<file path="config.mk">
export PLATFORM = asap7
export DESIGN_NAME = cassette_stream
export DESIGN_NICKNAME = d
export VERILOG_FILES = /design/src/rtl/cassette_stream.sv
export SDC_FILE = /design/constraint.sdc
export NUM_CORES = 1
export LEC_CHECK = 0
export BUFFER_PORTS_ARGS = -buffer_cell BUFx2_ASAP7_75t_R
export CORE_UTILIZATION = 61
export CORNER = TC
export DETAILED_ROUTE_END_ITERATION = 8
export GPL_TIMING_DRIVEN = 0
export PLACE_DENSITY = 0.83
export SLEW_MARGIN = 15
export SYNTH_ARGS = -nofsm -noshare
export SYNTH_HDL_FRONTEND = slang
export SYNTH_SLANG_ARGS = --single-unit
</file>
<file path="constraint.sdc">
# times in ps, capacitances in fF
create_clock -name clk -period 505 [get_ports clk]
set_input_delay 101 -clock clk [delete_from_list [all_inputs] [get_ports clk]]
set_output_delay 101 -clock clk [all_outputs]
set_load 1 [all_outputs]
</file>
<file path="src/rtl/cassette_stream.sv">
// -----------------------------------------------------------------------------
// cassette_stream
//
// Replays a byte-addressed tape image as a cassette-style audio bit stream.
// Each byte is fetched once from an external memory, framed and shifted out
// LSB first. Every bit is encoded as a fixed-length burst of square wave.
//
// Header lead-in bytes are replayed LEAD_MULT times each. Lead-in and sync
// frames have no stop bits. Data frames carry two stop bits.
//
// Bit encoding:
//   '0' : one period of HALF0 clocks high, then HALF0 clocks low.
//   '1' : two periods of HALF1 clocks high, then HALF1 clocks low.
//
// Ports:
//   clk        single clock; all logic runs on its rising edge
//   reset      asynchronous, active-high reset
//   play       level input; a rising edge starts playback, a falling edge stops it
//   rewind     a rising edge returns the tape to address 0
//   tape_len   number of valid image bytes (0 = empty tape)
//   mem_addr   byte address being read
//   mem_rd     read request (level), held until mem_ready
//   mem_data   read data, valid while mem_ready is high
//   mem_ready  one-cycle read-complete strobe
//   data       registered cassette audio bit stream
//   eot        end of tape reached
//   status     current FSM state code
// -----------------------------------------------------------------------------
module cassette_stream #(
  parameter int ADDR_W    = 21,
  parameter int LEAD_LEN  = 16,
  parameter int LEAD_MULT = 25,
  parameter int HDR0_ADDR = 'h00,
  parameter int HDR1_ADDR = 'h23,
  parameter int HALF0     = 1864,
  parameter int HALF1     = 932
) (
  input  logic              clk,
  input  logic              reset,
  input  logic              play,
  input  logic              rewind,
  input  logic [ADDR_W-1:0] tape_len,
  output logic [ADDR_W-1:0] mem_addr,
  output logic              mem_rd,
  input  logic [7:0]        mem_data,
  input  logic              mem_ready,
  output logic              data,
  output logic              eot,
  output logic [2:0]        status
);

  localparam logic [2:0] S_IDLE  = 3'd0;
  localparam logic [2:0] S_FETCH = 3'd1;
  localparam logic [2:0] S_LOAD  = 3'd2;
  localparam logic [2:0] S_SHIFT = 3'd3;
  localparam logic [2:0] S_NEXT  = 3'd4;
  localparam logic [2:0] S_EOT   = 3'd5;

  localparam int HMAX  = (HALF0 > HALF1) ? HALF0 : HALF1;
  localparam int CNT_W = $clog2(HMAX + 1);
  localparam int REP_W = $clog2(LEAD_MULT + 1);

  localparam logic [CNT_W-1:0]  H0_LAST  = CNT_W'(HALF0 - 1);
  localparam logic [CNT_W-1:0]  H1_LAST  = CNT_W'(HALF1 - 1);
  localparam logic [REP_W-1:0]  REP_LAST = REP_W'(LEAD_MULT - 1);
  localparam logic [ADDR_W-1:0] HDR0_A   = ADDR_W'(HDR0_ADDR);
  localparam logic [ADDR_W-1:0] HDR1_A   = ADDR_W'(HDR1_ADDR);
  localparam logic [ADDR_W-1:0] LEAD_A   = ADDR_W'(LEAD_LEN);

  logic [2:0]        state;
  logic              play_d;
  logic              rewind_d;
  logic              play_armed;
  logic [7:0]        byte_q;
  logic [10:0]       frame;
  logic [3:0]        last_bit;
  logic [3:0]        bit_idx;
  logic [1:0]        half_idx;
  logic [CNT_W-1:0]  half_cnt;
  logic [REP_W-1:0]  rep_cnt;

  // play_armed stays low after reset until play has been seen low once.
  // This prevents a play level held high through reset from looking like a
  // fresh rising edge.
  logic play_rise, play_fall, rewind_rise;
  assign play_rise   = play & ~play_d & play_armed;
  assign play_fall   = ~play & play_d;
  assign rewind_rise = rewind & ~rewind_d;

  // Region classification uses an offset from each header base. This keeps
  // the window test a single unsigned compare with modulo address arithmetic.
  logic [ADDR_W-1:0] off0, off1, addr_inc;
  logic              is_lead, is_sync, is_data;
  assign off0     = mem_addr - HDR0_A;
  assign off1     = mem_addr - HDR1_A;
  assign is_lead  = (off0 < LEAD_A) || (off1 < LEAD_A);
  assign is_sync  = (off0 == LEAD_A) || (off1 == LEAD_A);
  assign is_data  = ~is_lead & ~is_sync;
  assign addr_inc = mem_addr + ADDR_W'(1);

  // frame[0] is the bit currently on air. It selects the half-period length
  // and how many half-periods make up the bit (2 for '0', 4 for '1').
  logic [CNT_W-1:0] half_last_cnt;
  logic [1:0]       half_last_idx;
  logic             half_end;
  assign half_last_cnt = frame[0] ? H1_LAST : H0_LAST;
  assign half_last_idx = frame[0] ? 2'd3 : 2'd1;
  assign half_end      = (half_cnt == half_last_cnt);

  assign status = state;

  // NOTE: every flop, including the edge-detect copies and the datapath
  // registers, is cleared by the async reset, so no X ever reaches an output.
  always_ff @(posedge clk or posedge reset) begin
    if (reset) begin
      state      <= S_IDLE;
      play_d     <= 1'b0;
      rewind_d   <= 1'b0;
      play_armed <= 1'b0;
      mem_addr   <= '0;
      mem_rd     <= 1'b0;
      data       <= 1'b0;
      eot        <= 1'b0;
      byte_q     <= '0;
      frame      <= '0;
      last_bit   <= '0;
      bit_idx    <= '0;
      half_idx   <= '0;
      half_cnt   <= '0;
      rep_cnt    <= '0;
    end else begin
      // NOTE: non-blocking assignments throughout, so every branch below
      // reads the pre-edge values of state, counters and edge copies.
      play_d   <= play;
      rewind_d <= rewind;
      if (!play) play_armed <= 1'b1;

      if (rewind_rise) begin
        mem_addr <= '0;
        mem_rd   <= 1'b0;
        eot      <= 1'b0;
        data     <= 1'b0;
        rep_cnt  <= '0;
        state    <= S_IDLE;
      end else if (play_fall) begin
        // Abort: the address is kept so playback resumes at the same byte.
        mem_rd  <= 1'b0;
        data    <= 1'b0;
        eot     <= 1'b0;
        rep_cnt <= '0;
        state   <= S_IDLE;
      end else begin
        case (state)
          S_IDLE: begin
            if (play_rise) begin
              if (mem_addr >= tape_len) begin
                eot   <= 1'b1;
                state <= S_EOT;
              end else begin
                mem_rd <= 1'b1;
                state  <= S_FETCH;
              end
            end
          end

          S_FETCH: begin
            if (mem_ready) begin
              byte_q <= mem_data;
              mem_rd <= 1'b0;
              state  <= S_LOAD;
            end
          end

          S_LOAD: begin
            frame    <= {2'b11, byte_q, 1'b0};
            last_bit <= is_data ? 4'd10 : 4'd8;
            bit_idx  <= '0;
            half_idx <= '0;
            half_cnt <= '0;
            data     <= 1'b1;  // every bit starts with a high half-period
            state    <= S_SHIFT;
          end

          S_SHIFT: begin
            if (!half_end) begin
              half_cnt <= half_cnt + CNT_W'(1);
            end else begin
              half_cnt <= '0;
              if (half_idx != half_last_idx) begin
                half_idx <= half_idx + 2'd1;
                // Even half-periods are high, odd ones low.
                data     <= half_idx[0];
              end else begin
                half_idx <= '0;
                if (bit_idx == last_bit) begin
                  data  <= 1'b0;
                  state <= S_NEXT;
                end else begin
                  bit_idx <= bit_idx + 4'd1;
                  frame   <= {1'b0, frame[10:1]};
                  data    <= 1'b1;
                end
              end
            end
          end

          S_NEXT: begin
            if (is_lead && (rep_cnt < REP_LAST)) begin
              // Replay the captured byte without another memory read.
              rep_cnt <= rep_cnt + REP_W'(1);
              state   <= S_LOAD;
            end else begin
              rep_cnt  <= '0;
              mem_addr <= addr_inc;
              if (addr_inc >= tape_len) begin
                eot   <= 1'b1;
                state <= S_EOT;
              end else begin
                mem_rd <= 1'b1;
                state  <= S_FETCH;
              end
            end
          end

          S_EOT: begin
            eot    <= 1'b1;
            data   <= 1'b0;
            mem_rd <= 1'b0;
          end

          default: state <= S_IDLE;
        endcase
      end
    end
  end

endmodule

</file>
==> Yosys cells after proc, flatten, opt, wreduce, memory -nomap -nowiden <==
Index checks and enable logic that the tools add are counted.
{ "word_totals": {"elab_cells": 140, "output_inout_bits": 27, "regBits": 75} }
{ "op_classes": {"bitwise": 12, "n_eq_ne": 26, "reduce_logical": 20, "n_mux": 56, "addsub": 6, "n_lt_le_gt_ge": 5} }
{ "op_table": {"columns": ["operator", "count"], "rows": [
  ["$mux 21", 4],
  ["$mux 11", 5],
  ["$pmux 11 s2", 2],
  ["$eq 21x5->1 const B", 2],
  ["$ge 21x21->1", 2],
  ["$lt 21x5->1 const B", 2],
  ["$ne 4x4->1 const B", 10],
  ["$mux 3", 10],
  ["$add 21x1->21 const B", 1],
  ["$sub 21x6->21 const B", 1],
  ["$mux 5", 4],
  ["$mux 1", 18],
  ["$pmux 3 s6", 1],
  ["$reduce_and 6->1", 3],
  ["$mux 4", 3],
  ["$add 11x1->11 const B", 1],
  ["$eq 11x11->1", 1],
  ["$reduce_bool 5->1", 2],
  ["$reduce_and 3->1", 3],
  ["$mux 2", 4],
  ["$ne 2x2->1 const B", 4],
  ["$pmux 4 s2", 1],
  ["$reduce_and 4->1", 2],
  ["$not 1->1", 7],
  ["other kinds (23)", 32]
]} }

==> Logic depth before layout (Yosys ltp) <==
{ "depth": {"ltp_word": 8, "depth_mapped": 13, "ltp_nobuf": 9} }

==> Least setup slack after synthesis <==
No wires, ideal clock.
{ "synth_timing": {"path_kind": "register -> register", "start": "register mem_addr[7]", "end": "register mem_rd", "required_ps": 476.9, "stages_incl_launch_ff": 12, "period_less_slack_ps": 448.3, "arrival_ps": 420.2, "path_slack_ps": 56.7, "cell_sequence": "DFFASRHQNx1 > BUFx4f > OR4x1 > BUFx3 > OR4x1 > OR3x2 > OR4x1 > AO32x1 > AO32x1 > OR4x1 > OA21x2 > AOI211x1"} }
{ "synth_via": {"elab_chain_len": 6, "word_cells_on_any_way": 12, "cone_classes": "add/sub: 2; order compare: 4; eq/ne: 3; reduce/logical: 3"} }
{ "synth_rtl": {"columns": ["item", "line", "rtl"], "rows": [
  ["from (decl)", "43", "output logic [ADDR_W-1:0] mem_addr,"],
  ["from (signal assigned)", "214", "mem_addr <= addr_inc;"],
  ["$sub 21x6->21", "95", "assign off1 = mem_addr - HDR1_A;"],
  ["$lt 21x5->1", "96", "assign is_lead = (off0 < LEAD_A) || (off1 < LEAD_A);"],
  ["$logic_or 1x1->1", "96", null],
  ["$logic_and 1x1->1", "208", "if (is_lead && (rep_cnt < REP_LAST)) begin"],
  ["$ne 4x4->1 (no line)", null, null],
  ["$reduce_and 6->1 (no line) *", null, null],
  ["to (signal assigned)", "121", "mem_rd <= 1'b0;"],
  ["to (signal assigned)", "219", "mem_rd <= 1'b1;"],
  ["to (signal assigned)", "228", "mem_rd <= 1'b0;"],
  ["to (decl)", "44", "output logic mem_rd,"]
]} }
Every way passes the cells marked *; elsewhere a longest branch is shown, timed or not.
A chain may end at the register's enable or synchronous reset.

==> Final worst setup path <==
Same ends and word-level chain as after synthesis.

==> impl_metrics.json <==
{
  "non_filler_instances": 913,
  "power_frac_clock": 0.223,
  "fin_total_pwr_mw": 0.5128,
  "tritoncts_clock_tree": "done",
  "synth-adder-area-share": 0.009082,
  "hold_violations": 0,
  "post-route-util": 0.7161,
  "drtPass1Iterations": 4,
  "timing_max_transition_violations_final": 0,
  "worst_r2r_endpoint": "mem_rd",
  "p_per_area_nw_per_um2": 5192,
  "hold_path.startpoint": "rewind",
  "post_synth_most_frequent_cells": "DFFASRHQNx1, INVx1, AO21x1",
  "largest_net_degree_at_the_start_of_global_routing": 29,
  "reg2reg_setup_slack_ps": 28,
  "dpl.cell_count": 897,
  "hold_path_depth": 1,
  "initial_utilization": 0.6285,
  "yosys-top-cells-area": "DFFASRHQNx1, AO21x1, NAND2x1",
  "synth-simple-area-share": 0.2726,
  "die_width_um": 13.92,
  "setup_repair_after_global_routing_missed_its_margin": "false",
  "global_route.usage.total": 0.1172,
  "outcome": "complete, no violations",
  "worst-path-max-fanout": 10,
  "tightestPinTransition_ps": 85.80,
  "drtAntennaViolNets": 0,
  "first_iter_violations": 136,
  "total_internal_power_mw": 0.3182,
  "synth.ff_latch_count": 73,
  "setup-tns-final_ps": 0,
  "synthesis.yosys.warnings": 1,
  "antenna_cells_inserted": 0,
  "crit_arrival_ps": 522,
  "combinational_family_with_the_most_area_after_synthesis": "simple AND/OR/NAND/NOR gates",
  "finish.instance_area_um2": 98.76,
  "num_cts_buffers": 9,
  "area_share_of_the_largest_cell_type_after_synthesis": 0.3192,
  "grt_pass1_wl_mm": 2.989,
  "r2r.worst_path.cells": 12,
  "detailroute.via_count": 6908,
  "net-switching-power_mw": 0.1945,
  "fin_ws_ps": 28.08,
  "post_synth_xor_area_fraction": 0.06845,
  "die-area_um2": 193.8,
  "first_global_vias": 6355,
  "setup.worst_path.class": "register to register",
  "synthesis.instances": 681,
  "minimum_period_implied_by_the_final_worst_setup_slack_ps": 476.9,
  "die-height_um": 13.92,
  "start_kind": "register",
  "globalplace.congestion": 0.6072,
  "synth.distinct_cells": 39,
  "clk_path_buf_depth": 2,
  "placement_rows": 43,
  "swShare": 0.3793,
  "place_worst_setup_slack_ps": 33.12,
  "clk_pin_slew_ps": 25,
  "cts_sinks": 73,
  "placeable_core_region_um2": 137.9,
  "route.detailed.vias_per_inst": 7.566,
  "post_cts_resized": 0,
  "placed_cell_area_um2": 97.10,
  "synth_largest_area_cell": "DFFASRHQNx1",
  "cts_post_setup_buffers_inserted": 0,
  "synthArstFlopShare": 1.000,
  "worst_hold_path.endpoint": "rewind_d",
  "ys_seq_area_frac": 0.3192,
  "report.final.setup_viol": 0,
  "clockRootBuffer": "BUFx4",
  "fmaxAchievable_ghz": 2.097,
  "detailedPlacementHpwl_mm": 1.454,
  "design.portCount": 61,
  "globalRouteOverflowTotal": 0,
  "tightest_hold_margin_ps": 39.37,
  "min_path_type": "primary input to register",
  "critPathCaptureType": "register",
  "yosysMostFrequentCell": "DFFASRHQNx1",
  "route.final.wire_length_mm": 1.826,
  "syn-cell-area_um2": 86.69,
  "finalClockSkew_ps": 4.748,
  "share_seq_of_total_power": 0.392,
  "drv.max_cap_violation_count": 0,
  "portBuffers": 56,
  "leakagePower_nw": 84.11,
  "syn_area_per_cell_um2": 0.1273,
  "synth_ff_type": "DFFASRHQNx1",
  "critPathRequiredTime_ps": 550,
  "max-slew-margin-rel": 0.7319,
  "finish.net_count": 856,
  "portion_of_total_power_attributed_to_combinational_logic": 0.386,
  "area_delta_synth_final_pct": 13.92,
  "drcViolationCount": 0,
  "cts_max_level": 3,
  "detail_route.wl_per_cell_um": 2.000,
  "crit-reg2reg-launch": "mem_addr[7]",
  "fillCellCount": 729,
  "insertion_delay_ps": 65,
  "portion_of_the_clock_cycle_consumed_by_the_worst_path_in_the_final_layout": 0.9444,
  "synth_compound_area_frac": 0.2543,
  "ir_worst_vdd_uv": 1809,
  "ratio_of_cells_with_drive_above_1_in_the_final_layout": 0.3579,
  "cts_hold_bufs": 0
}
## power by group through the flow
stage          combinational (mW)  sequential (mW)  clock, mW
6_report                    0.198            0.201      0.114
5_1_grt                     0.208            0.203      0.121
4_1_cts                     0.197            0.201      0.114
3_5_place_dp                0.196            0.205          0
3_3_place_gp                0.190            0.205          0
2_1_floorplan               0.165            0.202          0
## logic make-up after synthesis
logic type,Yosys count
XOR/XNOR,37
AO/OA/AOI/OAI,194
AND/OR/NAND/NOR,254
buffers and inverters,116
other,1
flip-flops,73
adder cells (fa/ha/maj),6
## sequential cells by signal (all words and copies together) (netlist names)
name	count
half_idx	2
rewind_d	1
status	3
byte_q	8
play_armed	1
half_cnt	11
rep_cnt	5
frame	11
eot	1
play_d	1
mem_addr	21
bit_idx	4
mem_rd	1
last_bit	2
data	1
## layout make-up
class / instances / area (um2) / area share
inverters: 67 / 2.960 / 0.02997
multi-input cells: 491 / 52.40 / 0.5306
clock buffers: 11 / 1.196 / 0.01211
clock inverters: 5 / 0.4666 / 0.004724
flip-flops and latches: 73 / 27.67 / 0.2802
plain buffers: 49 / 3.645 / 0.03691
tie cells: 73 / 3.193 / 0.03233
well taps: 86 / 2.508 / 0.02539
repair buffers: 58 / 4.724 / 0.04783
## critical path, stage by stage (launching register included)
cell and delay (ps):
DFFASRHQNx1 62, BUFx4f 27, OR4x1 38, BUFx3 26, OR4x1 54, BUFx2 43, OR4x1 42, OA21x2 19
AND4x1 22, OA211x2 39, OR3x1 35, OA21x2 29, AOI211x1 15
## how the worst max path moves through the flow
stage	start	end	slack, ps	depth (start not counted)
finish	mem_addr[7]	mem_rd	28	12
global route	mem_addr[3]	mem_addr[19]	16	13
CTS	mem_addr[7]	mem_rd	32	12
detailed placement	mem_addr[7]	mem_rd	33	12
global placement	mem_addr[7]	mem_rd	33	12
floorplan	mem_addr[7]	mem_rd	57	11
## placed cells by master, fill, tap and decap left out, drive strengths merged, types with 29 or more instances in the layout
| cell type | n |
|---|---|
| AO21 | 53 |
| TIEHI | 73 |
| AND3 | 40 |
| OA21 | 41 |
| AND2 | 29 |
| INV | 72 |
| NAND2 | 50 |
| DFFASRHQN | 73 |
| OR3 | 38 |
| BUF | 118 |
## metal layers
metal | GRT usage | share of wire | wire, um
M2 | 0.2693 | 0.34 | 619
M7 | 0 | 0 | 0
M6 | 0 | 0 | 0
M5 | 0.03125 | 0.026 | 48
M3 | 0.2500 | 0.53 | 959
M4 | 0.01805 | 0.11 | 199
(Power assumes the default switching activity.)
